## config.mk

```make
export PLATFORM = asap7
export DESIGN_NAME = bram_infer
export DESIGN_NICKNAME = d
export VERILOG_FILES = /design/src/rtl/bram_pkg.sv /design/src/rtl/bram_infer_mem.sv /design/src/rtl/bram_infer.sv
export SDC_FILE = /design/constraint.sdc
export NUM_CORES = 1
export LEC_CHECK = 0
export BUFFER_PORTS_ARGS = -buffer_cell BUFx3_ASAP7_75t_R
export CELL_PAD_IN_SITES_DETAIL_PLACEMENT = 0
export CELL_PAD_IN_SITES_GLOBAL_PLACEMENT = 2
export CORE_UTILIZATION = 40
export CORNER = TC
export CTS_CLUSTER_SIZE = 25
export DETAILED_ROUTE_END_ITERATION = 16
export PLACE_DENSITY_LB_ADDON = 0.2
export SETUP_SLACK_MARGIN = 10.0
export SLEW_MARGIN = 40
export SYNTH_ARGS = -nofsm -noshare
export SYNTH_HDL_FRONTEND = slang
export SYNTH_SLANG_ARGS = --single-unit
```

## constraint.sdc

```tcl
# times in ps, capacitances in fF
create_clock -name clk -period 900 [get_ports clk]
set_input_delay 90 -clock clk [delete_from_list [all_inputs] [get_ports clk]]
set_output_delay 90 -clock clk [all_outputs]
set_load 5 [all_outputs]
```

## src/rtl/bram_pkg.sv

```systemverilog
// Shared defaults and FSM encoding for the 16x8 block-RAM wrapper.
// Imported by the top level and by the RAM sub-module.
package bram_pkg;

    localparam int BRAM_DATA_W = 8;
    localparam int BRAM_ADDR_W = 4;
    localparam int BRAM_DEPTH  = 1 << BRAM_ADDR_W;

    typedef enum logic {
        ST_INIT  = 1'b0,
        ST_READY = 1'b1
    } bram_state_e;

endpackage

```

## src/rtl/bram_infer_mem.sv

```systemverilog
// Simple-dual-port RAM: port A write-first read/write, port B synchronous read.
// The array carries no reset so it maps onto block RAM; only the read registers clear.
module bram_infer_mem
    import bram_pkg::*;
#(
    parameter int DATA_W = BRAM_DATA_W,
    parameter int ADDR_W = BRAM_ADDR_W
) (
    input  logic              clk,
    input  logic              rst_n,
    input  logic              rd_clr,
    input  logic              a_we,
    input  logic [ADDR_W-1:0] a_addr,
    input  logic [DATA_W-1:0] a_wdata,
    output logic [DATA_W-1:0] a_rdata,
    input  logic [ADDR_W-1:0] b_addr,
    output logic [DATA_W-1:0] b_rdata
);

    localparam int DEPTH = 1 << ADDR_W;

    logic [DATA_W-1:0] mem_r [DEPTH];

    // Array write port, kept free of any reset so it stays inferable.
    always_ff @(posedge clk) begin
        if (a_we) begin
            mem_r[a_addr] <= a_wdata;
        end
    end

    // Port A read register: write-first, forced to zero while cleared.
    always_ff @(posedge clk or negedge rst_n) begin
        if (!rst_n) begin
            a_rdata <= {DATA_W{1'b0}};
        end else if (rd_clr) begin
            a_rdata <= {DATA_W{1'b0}};
        end else if (a_we) begin
            a_rdata <= a_wdata;
        end else begin
            a_rdata <= mem_r[a_addr];
        end
    end

    // Port B read register: always returns pre-write contents.
    always_ff @(posedge clk or negedge rst_n) begin
        if (!rst_n) begin
            b_rdata <= {DATA_W{1'b0}};
        end else if (rd_clr) begin
            b_rdata <= {DATA_W{1'b0}};
        end else begin
            b_rdata <= mem_r[b_addr];
        end
    end

endmodule

```

## src/rtl/bram_infer.sv

```systemverilog
// Block-RAM wrapper with a look-ahead read port and a post-reset pattern loader.
// After reset the sequencer writes mem[i] = i, then user accesses are served.
module bram_infer
    import bram_pkg::*;
#(
    parameter int DATA_W = BRAM_DATA_W,
    parameter int ADDR_W = BRAM_ADDR_W
) (
    input  logic              clk,
    input  logic              reset,
    input  logic [DATA_W-1:0] data_in,
    input  logic [ADDR_W-1:0] addr,
    input  logic              write,
    output logic [DATA_W-1:0] data_out_1,
    output logic [DATA_W-1:0] data_out_2
);

    localparam int DEPTH = 1 << ADDR_W;

    bram_state_e       state_r;
    bram_state_e       state_nxt_s;
    logic [ADDR_W-1:0] init_cnt_r;
    logic              init_last_s;
    logic              we_s;
    logic [ADDR_W-1:0] wr_addr_s;
    logic [DATA_W-1:0] wr_data_s;
    logic              rd_clr_s;
    logic [ADDR_W-1:0] addr_inc_s;

    assign init_last_s = (init_cnt_r == ADDR_W'(DEPTH - 1));
    // Natural ADDR_W-bit overflow gives the DEPTH-1 -> 0 wrap.
    assign addr_inc_s  = addr + ADDR_W'(1);

    // State register.
    always_ff @(posedge clk or negedge reset) begin
        if (!reset) begin
            state_r <= ST_INIT;
        end else begin
            state_r <= state_nxt_s;
        end
    end

    // Pattern counter, advances only while loading.
    always_ff @(posedge clk or negedge reset) begin
        if (!reset) begin
            init_cnt_r <= {ADDR_W{1'b0}};
        end else if (state_r == ST_INIT) begin
            init_cnt_r <= init_cnt_r + ADDR_W'(1);
        end else begin
            init_cnt_r <= init_cnt_r;
        end
    end

    // Next state plus loader/user mux on the write port.
    always_comb begin
        state_nxt_s = state_r;
        we_s        = 1'b0;
        wr_addr_s   = addr;
        wr_data_s   = data_in;
        rd_clr_s    = 1'b1;
        case (state_r)
            ST_INIT: begin
                we_s      = 1'b1;
                wr_addr_s = init_cnt_r;
                wr_data_s = DATA_W'(init_cnt_r);
                rd_clr_s  = 1'b1;
                if (init_last_s) begin
                    state_nxt_s = ST_READY;
                end else begin
                    state_nxt_s = ST_INIT;
                end
            end
            ST_READY: begin
                we_s        = write;
                wr_addr_s   = addr;
                wr_data_s   = data_in;
                rd_clr_s    = 1'b0;
                state_nxt_s = ST_READY;
            end
            default: begin
                state_nxt_s = ST_INIT;
                we_s        = 1'b0;
                rd_clr_s    = 1'b1;
            end
        endcase
    end

    bram_infer_mem #(
        .DATA_W (DATA_W),
        .ADDR_W (ADDR_W)
    ) u_mem (
        .clk     (clk),
        .rst_n   (reset),
        .rd_clr  (rd_clr_s),
        .a_we    (we_s),
        .a_addr  (wr_addr_s),
        .a_wdata (wr_data_s),
        .a_rdata (data_out_1),
        .b_addr  (addr_inc_s),
        .b_rdata (data_out_2)
    );

endmodule

```

==> results of run 1 <==
worst min path at each step:
stage,start,end,cells past startpoint
2_1_floorplan,u_mem.mem_r[0][2],u_mem.mem_r[0][2],2
3_3_place_gp,u_mem.mem_r[12][0],u_mem.mem_r[12][0],2
3_5_place_dp,u_mem.mem_r[9][4],u_mem.mem_r[9][4],2
4_1_cts,reset,u_mem.b_rdata[0],1
5_1_grt,reset,init_cnt_r[3],2
6_report,reset,u_mem.b_rdata[0],2
sequential cells by signal, indices dropped and copies added (netlist names):
register and cells:
u_mem.a_rdata 8, u_mem.mem_r 128, init_cnt_r 4, u_mem.b_rdata 8, state_r 1
worst max-delay path, stage by stage (launching register included):
cell,delay [ps]
DFFASRHQNx1,55
BUFx3,46
INVx2,19
BUFx3,60
AO32x2,71
BUFx10,38
BUFx12,31
AOI22x1,15
OA211x2,43
OA222x2,35
AOI221x1,23
kinds of logic (layout without fill, tap and decap cells):
| family | count (synthesis) | in the layout |
|---|---|---|
| xor+xnor | 7 | 7 |
| buf+inv | 190 | 192 |
| flops | 149 | 149 |
| simple gates | 303 | 303 |
| other cells | 1 | 21 |
| compound gates | 333 | 333 |
stage by stage:
step                      instance area (sq um)  setup slack, ps  std cells
after global routing                      133.2            408.7       1135
after floorplan                           125.6            572.9       1003
after CTS                                 132.5            420.8       1130
after global placement                    125.3            371.0       1092
after detailed placement                  126.1            421.9       1098
final                                     133.2            414.7       1135
per-layer routing:
metal,wire length [microns],global-route usage [%]
M2,1503,26.87
M4,308,3.539
M3,1667,21.36
M5,34,1.669
M6,0,0
M7,0,0
report_power, final:
part	internal (uW)	leakage, uW	switching, uW
logic	89.0	0.0672	80.9
clock network	141	0.00952	84.1
registers	253	0.0327	35.0
total	483	0.109	200
placed cells by master (no fill, tap or decap), types with 19 or more instances in the layout:
cell type / synthesis / final
BUFx10: 0 / 19
DFFHQNx1: 128 / 128
OA21x2: 95 / 95
OA211x2: 59 / 59
NAND2x1: 103 / 103
TIEHIx1: 1 / 21
OR2x2: 27 / 27
AO21x1: 65 / 65
INVx1: 111 / 111
OAI22x1: 22 / 22
AND2x2: 50 / 50
BUFx3: 23 / 37
OR4x1: 20 / 20
AOI22x1: 21 / 21
AOI21x1: 25 / 25
DFFASRHQNx1: 21 / 21
OR3x1: 54 / 54
NOR2x1: 23 / 23
final cells by class:
cell class,count,area (sq um),share of cell area (%)
repair buffers,48,4.739,3.557
well taps,130,3.791,2.845
inverters,112,4.913,3.688
flip-flops and latches,149,45.29,33.99
clock buffers,27,5.949,4.465
tie cells,21,0.9185,0.6894
multi-input cells,643,67.18,50.43
clock inverters,5,0.4520,0.3392
==> results.toml, run 1 <==
[worst_setup_path]
path_max_fanout = 38
r2r-start = "state_r"
startpoint_type = "register"
rrSetupSlack_ps = 415
endpoint = "u_mem.a_rdata[0]"
cp.arrival_ps = 545
r2r_cells = 10
crit_type = "reg -> reg"
end_kind = "register"
r2r-end = "u_mem.a_rdata[0]"
cp_data_required_time_ps = 960
startpoint = "state_r"

[layout]
layout-drive-gt1-share_pct = 34.23
area_growth_pct = 6.827
final_core_util_pct = 43.12
nets = 1007
fillCellCount = 1629
n_antenna_cell = 0

[synthesis]
netlist_instances = 983
async_reset_ff_share_pct = 14.09
syn_area_per_cell_sq_um = 0.1269
synth_top_area_share_pct = 29.93
syn_area_sq_um = 124.7
synthSimpleGateAreaFrac_pct = 21.74
synthTopCellsByCount = "DFFHQNx1 (128), INVx1 (111), NAND2x1 (103), OA21x2 (95), AO21x1 (65)"
synth_flop_cell = "DFFHQNx1"
yosysSeqAreaShare_pct = 36.31
synth_most_common_cell = "DFFHQNx1"
synth_xor_area_share_pct = 0.9002
synth-compound-area-share_pct = 31.21
synth.distinct_cells = 40
synth_area_leaders = "DFFHQNx1 (30%), OA21x2 (7.8%), NAND2x1 (7.2%), DFFASRHQNx1 (6.4%), OA211x2 (5.5%)"
synthAdderAreaFrac_pct = 0
synth_comb_area_leader = "compound AO/OA/AOI/OAI gates"
ys_ff_latch = 149
ys_warn_count = 1
yosys.area.top_type = "DFFHQNx1"

[drt]
drc = 0
avgViaCountPerCell = 8.130
final_antenna_net_count = 0
dr_total_vias = 9228
drt_first_iter_violations = 216
wl_per_cell_microns = 3.096
totalWireLength_microns = 3514
firstDrtPassIters = 4

[clocking]
clock_latency_ps = 88
postCtsSetupBuffers = 0
clk_pin_slew_ps = 16
cts.sinks = 149
ctsHoldBuffers = 0
clock-root-buffer = "BUFx4"
clk_path_buf_depth = 2
cts_tree = "done"
cts_resized = 0
cts.htree.levels = 4
cts-buffers-inserted = 17

[flow_run]
drv_cap = 0

[sta]
timing.setup.tns_ps = 0
maxSlewHeadroom_pct = 46.62
finalHoldViolCount = 0
finalSetupViolations = 0
rsz0062_at_grt = "false"
max_clock_freq_mhz = 2061
fin_crit_sh_pct = 53.92
fin_hold_ws_ps = 19.48
slew_viol_final = 0
fin_crit_ps = 485.3
worstMarginPinSlew_ps = 170.8
skew_ps = 6.280

[placement]
gp_congestion = 0.6048
io_buffers = 30
hpwlAfterDp_microns = 2386

[floorplan]
die_y_microns = 19.66
initial_core_util_pct = 40.37
rows = 65
die_w_microns = 19.66
pin_count = 31
die_area_sq_um = 386.4
coreArea_sq_um = 309.0

[global_route]
grt_max_degree = 49
grt_pass1_vias = 7735
grt_pass1_wl_microns = 4981
gr-total-overflow = 0
grt_use_total_pct = 10.98

[power]
powerDensity_nw_per_um2 = 5127
irDropWorstVdd_mv = 1.733
p_leak_uw = 0.1094
total_power_uw = 683.1

[worst_hold_path]
hold_path_class = "in -> async"

[status]
status = "complete, no violations"
Note: power is estimated with default switching activity, not from simulation.
==> run 2, diff against run 1 <==
- ABC_AREA: default -> 1
- CORE_UTILIZATION: 40 -> 38
- clock period: 900 -> 440 ps (I/O delays scaled with it)
==> run 2 against run 1 <==
Against the previous run:
- total power increased by 97%
- clock skew decreased by 1.0 ps
- register-to-register slack got worse by 390 ps
- critical path depth decreased by 3
- clock-buffer cell count increased by 2
==> results.toml, run 2 <==
[synthesis]
syn_area_per_cell_sq_um = 0.1226
synth_most_common_cell = "INVx1"
synth.distinct_cells = 32
syn_area_sq_um = 141.1
synthTopCellsByCount = "INVx1 (164), DFFHQNx1 (128), AO21x1 (119), OAI21x1 (119), NOR2x1 (100)"
netlist_instances = 1151
async_reset_ff_share_pct = 14.09
ys_warn_count = 1
yosysSeqAreaShare_pct = 32.10
yosys.area.top_type = "DFFHQNx1"
synth_flop_cell = "DFFHQNx1"
synth_area_leaders = "DFFHQNx1 (26%), OAI21x1 (9.8%), AO21x1 (7.4%), NAND3x1 (7.3%), AOI21x1 (6.4%)"
ys_ff_latch = 149
synth_top_area_share_pct = 26.46

[sta]
finalHoldViolCount = 0
worstMarginPinSlew_ps = 180.5
max_clock_freq_mhz = 2411
fin_crit_ps = 414.8
skew_ps = 5.282
fin_crit_sh_pct = 94.26
finalSetupViolations = 0
timing.setup.tns_ps = 0
rsz0062_at_grt = "false"
maxSlewHeadroom_pct = 43.59
slew_viol_final = 0

[layout]
regMostFlops = "u_mem.mem_r"
layout-drive-gt1-share_pct = 16.07
top_regs = "u_mem.mem_r x128, u_mem.a_rdata x8, u_mem.b_rdata x8"
largest_register_ffs = 128
nets = 1174
design_area_sq_um = 149.2
layout_commonest_cell = "INVx1"
fillCellCount = 1937
area_growth_pct = 5.799
mostFrequentLayoutCells = "INVx1 (164), DFFHQNx1 (128), OAI21x1 (119), AO21x1 (119), NOR2x1 (100)"
n_antenna_cell = 0

[placement]
io_buffers = 30
gp_congestion = 0.5729
hpwlAfterDp_microns = 2591
placed_cell_area_sq_um = 142.5

[drt]
drt_first_iter_violations = 214
totalWireLength_microns = 3957
drc = 0
avgViaCountPerCell = 7.659
dr_total_vias = 10050
wl_per_cell_microns = 3.016
final_antenna_net_count = 0
firstDrtPassIters = 4

[floorplan]
die_y_microns = 21.27
rows = 71
die_w_microns = 21.27
coreArea_sq_um = 368.5
die_area_sq_um = 452.2
initial_core_util_pct = 38.28
pin_count = 31

[clocking]
cts_resized = 0
clock-root-buffer = "BUFx4"
cts.sinks = 149
clk_path_buf_depth = 2
clock_latency_ps = 87
cts_tree = "done"
cts.htree.levels = 4
cts-buffers-inserted = 17
clk_pin_slew_ps = 16

[power]
p_comb_share_pct = 29.9
p_seq_share_pct = 40.8
powerDensity_nw_per_um2 = 9010
intPower_uw = 916.1
p_switching_uw = 428.5
clkPwrFrac_pct = 29.3
p_leak_uw = 0.1170
irDropWorstVdd_mv = 2.750
p_sw_share_pct = 31.87

[worst_setup_path]
end_kind = "register"
path_max_fanout = 65
cp.arrival_ps = 486
startpoint_type = "register"
cp_data_required_time_ps = 511
crit_type = "reg -> reg"

[status]
status = "complete, no violations"

[global_route]
gr-total-overflow = 0
grt_pass1_vias = 8410
grt_use_total_pct = 10.64
grt_pass1_wl_microns = 5665
grt_max_degree = 66

[flow_run]
drv_cap = 0

[worst_hold_path]
hold_path_class = "in -> reg"
## run 2: cell count changes in the layout (fill, tap and decap cells not counted), sizes merged, moves of 36 or more
cell,change
AND2,-36
INV,+55
OR3,-48
AO21,+55
NOR2,+79
OAI21,+117
OA211,-58
NAND3,+64
AOI21,+52
OA21,-45
## run 2: final cells by class
type                       instances  area, sq um  share of cell area (%)
clock buffer                      29        5.205                   3.488
tap                              142        4.141                   2.775
timing repair buffer              61        6.386                   4.279
inverter                         171        7.669                   5.139
multi-input combinational        738        79.56                   53.31
clock inverter                     1      0.07290                 0.04885
sequential                       149        45.29                   30.34
tie                               21       0.9185                  0.6155
## run 2: per-stage QoR
step	hold slack (ps)	utilization (%)	cells	total power [uW]	setup slack [ps]
after detailed placement	52.40	38.67	1272	959.8	44.98
after global placement	52.97	38.67	1272	959.7	46.75
after global routing	5.585	40.50	1312	1387	16.15
after floorplan	22.84	-	1171	900.4	135.7
final	9.401	40.50	1312	1345	25.24
after CTS	5.081	40.26	1310	1350	38.79
## run 2: kinds of logic after synthesis
group | Yosys count | synth area share (%)
buf+inv | 263 | 11.46
other cells | 1 | 0.03101
simple gates | 317 | 23.88
flops | 149 | 32.10
xor+xnor | 5 | 0.5685
compound gates | 416 | 31.96
## run 2: timing repair
item | CTS | global route
setup endpoints to repair | 0 | 0
hold endpoints to repair | 29 | 0
hold buffers | 8 | 0
setup buffers | 0 | 0
## run 2: metal layers
layer | track usage [%] | wire length [microns] | up-vias
M1 | - | - | 3767
M2 | 28.54 | 1889 | 5782
M3 | 19.59 | 1786 | 454
M4 | 2.027 | 227 | 46
M5 | 1.755 | 54 | 0
M6 | 0 | 0 | 0
M7 | 0 | 0 | -
## run 2: final timing paths
path                                            to                from  slack (ps)  cells after the start
max in group asynchronous                  state_r               reset         393                      4
worst min-delay path              u_mem.a_rdata[0]          data_in[0]           9                      5
worst max register to register   u_mem.mem_r[3][3]             state_r          25                      7
worst min register to register  u_mem.mem_r[15][6]  u_mem.mem_r[15][6]          66                      2
worst max-delay path             u_mem.mem_r[3][3]             state_r          25                      7
min in group asynchronous         u_mem.a_rdata[2]               reset          18                      4
## run 2: power by group through the flow
stage / clock [uW] / combinational, uW / sequential (uW)
floorplan: 0 / 344 / 556
global placement: 0 / 399 / 561
detailed placement: 0 / 399 / 560
CTS: 400 / 402 / 549
global route: 411 / 423 / 552
finish: 393 / 403 / 549
## run 2: critical path, stage by stage, from the launching register on
cell	delay, ps
DFFASRHQNx1	85
BUFx3	43
NOR2x1	22
BUFx10	49
OA211x2	70
NAND2x2	38
NAND2x1	24
OA21x2	24
==> run 3, diff against run 2 <==
- PLACE_DENSITY: default -> 0.78
- PLACE_DENSITY_LB_ADDON: 0.2 -> default
- SLEW_MARGIN: 40 -> 10
==> run 3 against run 2 <==
Against the previous run:
- sequential power barely moved
- utilization fell by 0.18 points
- non-clock buffer count fell by 2
- via count fell by 1.0%
- hold slack got worse by 2.2 ps
- first-iteration DRC count fell by 31%
- flip-flop and latch count did not move
- largest cell class unchanged
- register-to-register slack improved by 16 ps
- setup slack improved by 16 ps
- critical path depth rose by 3
- combinational power barely moved
- routed wire length fell by 5.3%
- critical endpoint is now u_mem.mem_r[0][4]
- largest power group unchanged
==> results.toml, run 3 (synthesis gave the netlist of run 2 again) <==
[sta]
max_clock_freq_mhz = 2509
fin_crit_sh_pct = 90.60
fin_crit_ps = 398.6
layout_setup_ws_ps = 41.36
rsz0062_at_grt = "false"
skew_ps = 6.892
slew_viol_final = 0
finalHoldViolCount = 0
worstMarginPinSlew_ps = 177.5
timing.setup.tns_ps = 0
maxSlewHeadroom_pct = 44.55
finalSetupViolations = 0

[drt]
drt_first_iter_violations = 147
dr_total_vias = 9948
totalWireLength_microns = 3747
m3_length_microns = 1789
wl_per_cell_microns = 2.856
wl_m2_microns = 1668
final_antenna_net_count = 0
avgViaCountPerCell = 7.582
drc = 0
m4_wirelength_microns = 227
firstDrtPassIters = 4

[clocking]
cts.htree.levels = 4
cts_tree = "done"
clock_latency_ps = 88
postCtsSetupBuffers = 0
clk_path_buf_depth = 2
cts-buffers-inserted = 17
cts.sinks = 149
clk_pin_slew_ps = 17
clock-root-buffer = "BUFx4"

[worst_setup_path]
cp.arrival_ps = 477
crit_chain = "BUFx6f -> INVx6 -> NAND2x2 -> NAND2x2 -> INVx3 -> AND3x1 -> BUFx3 -> NAND2x2 -> NOR2x1 -> AO21x1"
r2r-end = "u_mem.mem_r[0][4]"
end_kind = "register"
crit_type = "reg -> reg"
path_max_fanout = 26
startpoint_type = "register"
cp_data_required_time_ps = 519
r2r_cells = 10
worst_path_largest_cell_delay_ps = 60
rrSetupSlack_ps = 41
slowest_stage = "DFFASRHQNx1"
crit_top_cell = "NAND2x2"
r2r-start = "state_r"

[layout]
fin_cells = 1312
n_antenna_cell = 0
top_regs = "u_mem.mem_r x128, u_mem.a_rdata x8, u_mem.b_rdata x8"
design_area_sq_um = 148.6
layout-drive-gt1-share_pct = 16.07
nets = 1172
largest_register_ffs = 128
mostFrequentLayoutCells = "INVx1 (164), DFFHQNx1 (128), OAI21x1 (119), AO21x1 (119), NOR2x1 (100)"
final_core_util_pct = 40.31
regMostFlops = "u_mem.mem_r"
fillCellCount = 1860
layout_commonest_cell = "INVx1"
area_growth_pct = 5.323

[placement]
placed_cells = 1272
hpwlAfterDp_microns = 2553
placed_cell_area_sq_um = 142.5
gp_congestion = 0.5916
io_buffers = 30
pre_cts_ws_ps = 47.32

[global_route]
grt_use_total_pct = 10.07
grt_pass1_vias = 8427
grt_pass1_wl_microns = 5460
grt_max_degree = 65
gr-total-overflow = 0

[floorplan]
coreArea_sq_um = 368.5
rows = 71
pin_count = 31
die_w_microns = 21.27
die_area_sq_um = 452.2
die_y_microns = 21.27
initial_core_util_pct = 38.28

[power]
p_sw_share_pct = 32.92
clkPwrFrac_pct = 29.7
intPower_uw = 907.3
p_comb_share_pct = 29.8
p_switching_uw = 445.3
irDropWorstVdd_mv = 2.908
p_leak_uw = 0.1151
p_seq_share_pct = 40.5
powerDensity_nw_per_um2 = 9105

[status]
status = "complete, no violations"

[worst_hold_path]
hold_start = "data_in[0]"
min_path_cells = 5
hold_path_class = "in -> reg"
whs_endpoint = "u_mem.a_rdata[0]"

[flow_run]
drv_cap = 0
==> run 3: cell types whose count changed in the layout (fill, tap and decap cells not counted) <==
| cell | delta |
|---|---|
| BUFx2 | -4 |
| INVx4 | +3 |
| BUFx24 | -2 |
| INVx3 | +2 |
| BUFx10 | -1 |
| BUFx4 | -1 |
| BUFx8 | +1 |
| INVx5 | +1 |
| INVx6 | +1 |
==> run 3: what timing repair did <==
item,in CTS,in global routing
hold endpoints to repair,29,0
resized for setup,0,0
hold buffers,8,0
==> run 3: layout make-up <==
cell class	instances	area (sq um)	share of cell area, %
multi-input cells	738	79.56	53.55
flip-flops and latches	149	45.29	30.48
inverters	171	7.669	5.162
repair buffers	59	5.511	3.710
clock buffers	24	4.782	3.219
well taps	142	4.141	2.787
tie cells	21	0.9185	0.6183
clock inverters	8	0.6998	0.4711
==> run 3: metal layers <==
metal | GRT usage [%] | up-vias | part of all wire [%]
M7 | 0 | - | 0
M6 | 0 | 0 | 0
M5 | 1.987 | 0 | 1.6
M4 | 1.754 | 45 | 6.1
M3 | 19.51 | 492 | 48
M2 | 25.67 | 5646 | 45
M1 | - | 3765 | -
==> run 3: power groups by stage <==
| stage | registers [uW] | clock network [uW] | logic [uW] |
|---|---|---|---|
| global placement | 561 | 0 | 399 |
| CTS | 549 | 407 | 402 |
| floorplan | 556 | 0 | 344 |
| global route | 552 | 419 | 422 |
| finish | 548 | 402 | 403 |
| detailed placement | 561 | 0 | 400 |
==> run 3: how the worst max path moves through the flow <==
stage                        from                 to  slack [ps]  cells past startpoint
after detailed placement  state_r  u_mem.mem_r[0][4]          47                      9
after CTS                 state_r  u_mem.mem_r[0][4]          45                     10
after global placement    state_r  u_mem.mem_r[4][5]          50                      9
final                     state_r  u_mem.mem_r[0][4]          41                     10
after floorplan           state_r   u_mem.a_rdata[6]         136                     11
after global routing      state_r  u_mem.mem_r[4][4]          28                     10
==> run 3: worst max-delay path, delay by kind of cell (launching register included) <==
| kind | cells | cell delay [ps] |
|---|---|---|
| and+or+nand+nor | 5 | 148 |
| buffers and inverters | 4 | 142 |
| DFF | 1 | 60 |
| AOI/OAI and AO/OA | 1 | 27 |
==> run 3: per-stage QoR <==
step	hold WS, ps	power, uW
global placement	54.20	959.7
CTS	3.463	1357
global route	3.659	1392
floorplan	22.84	900.4
finish	7.156	1353
detailed placement	53.76	960.2
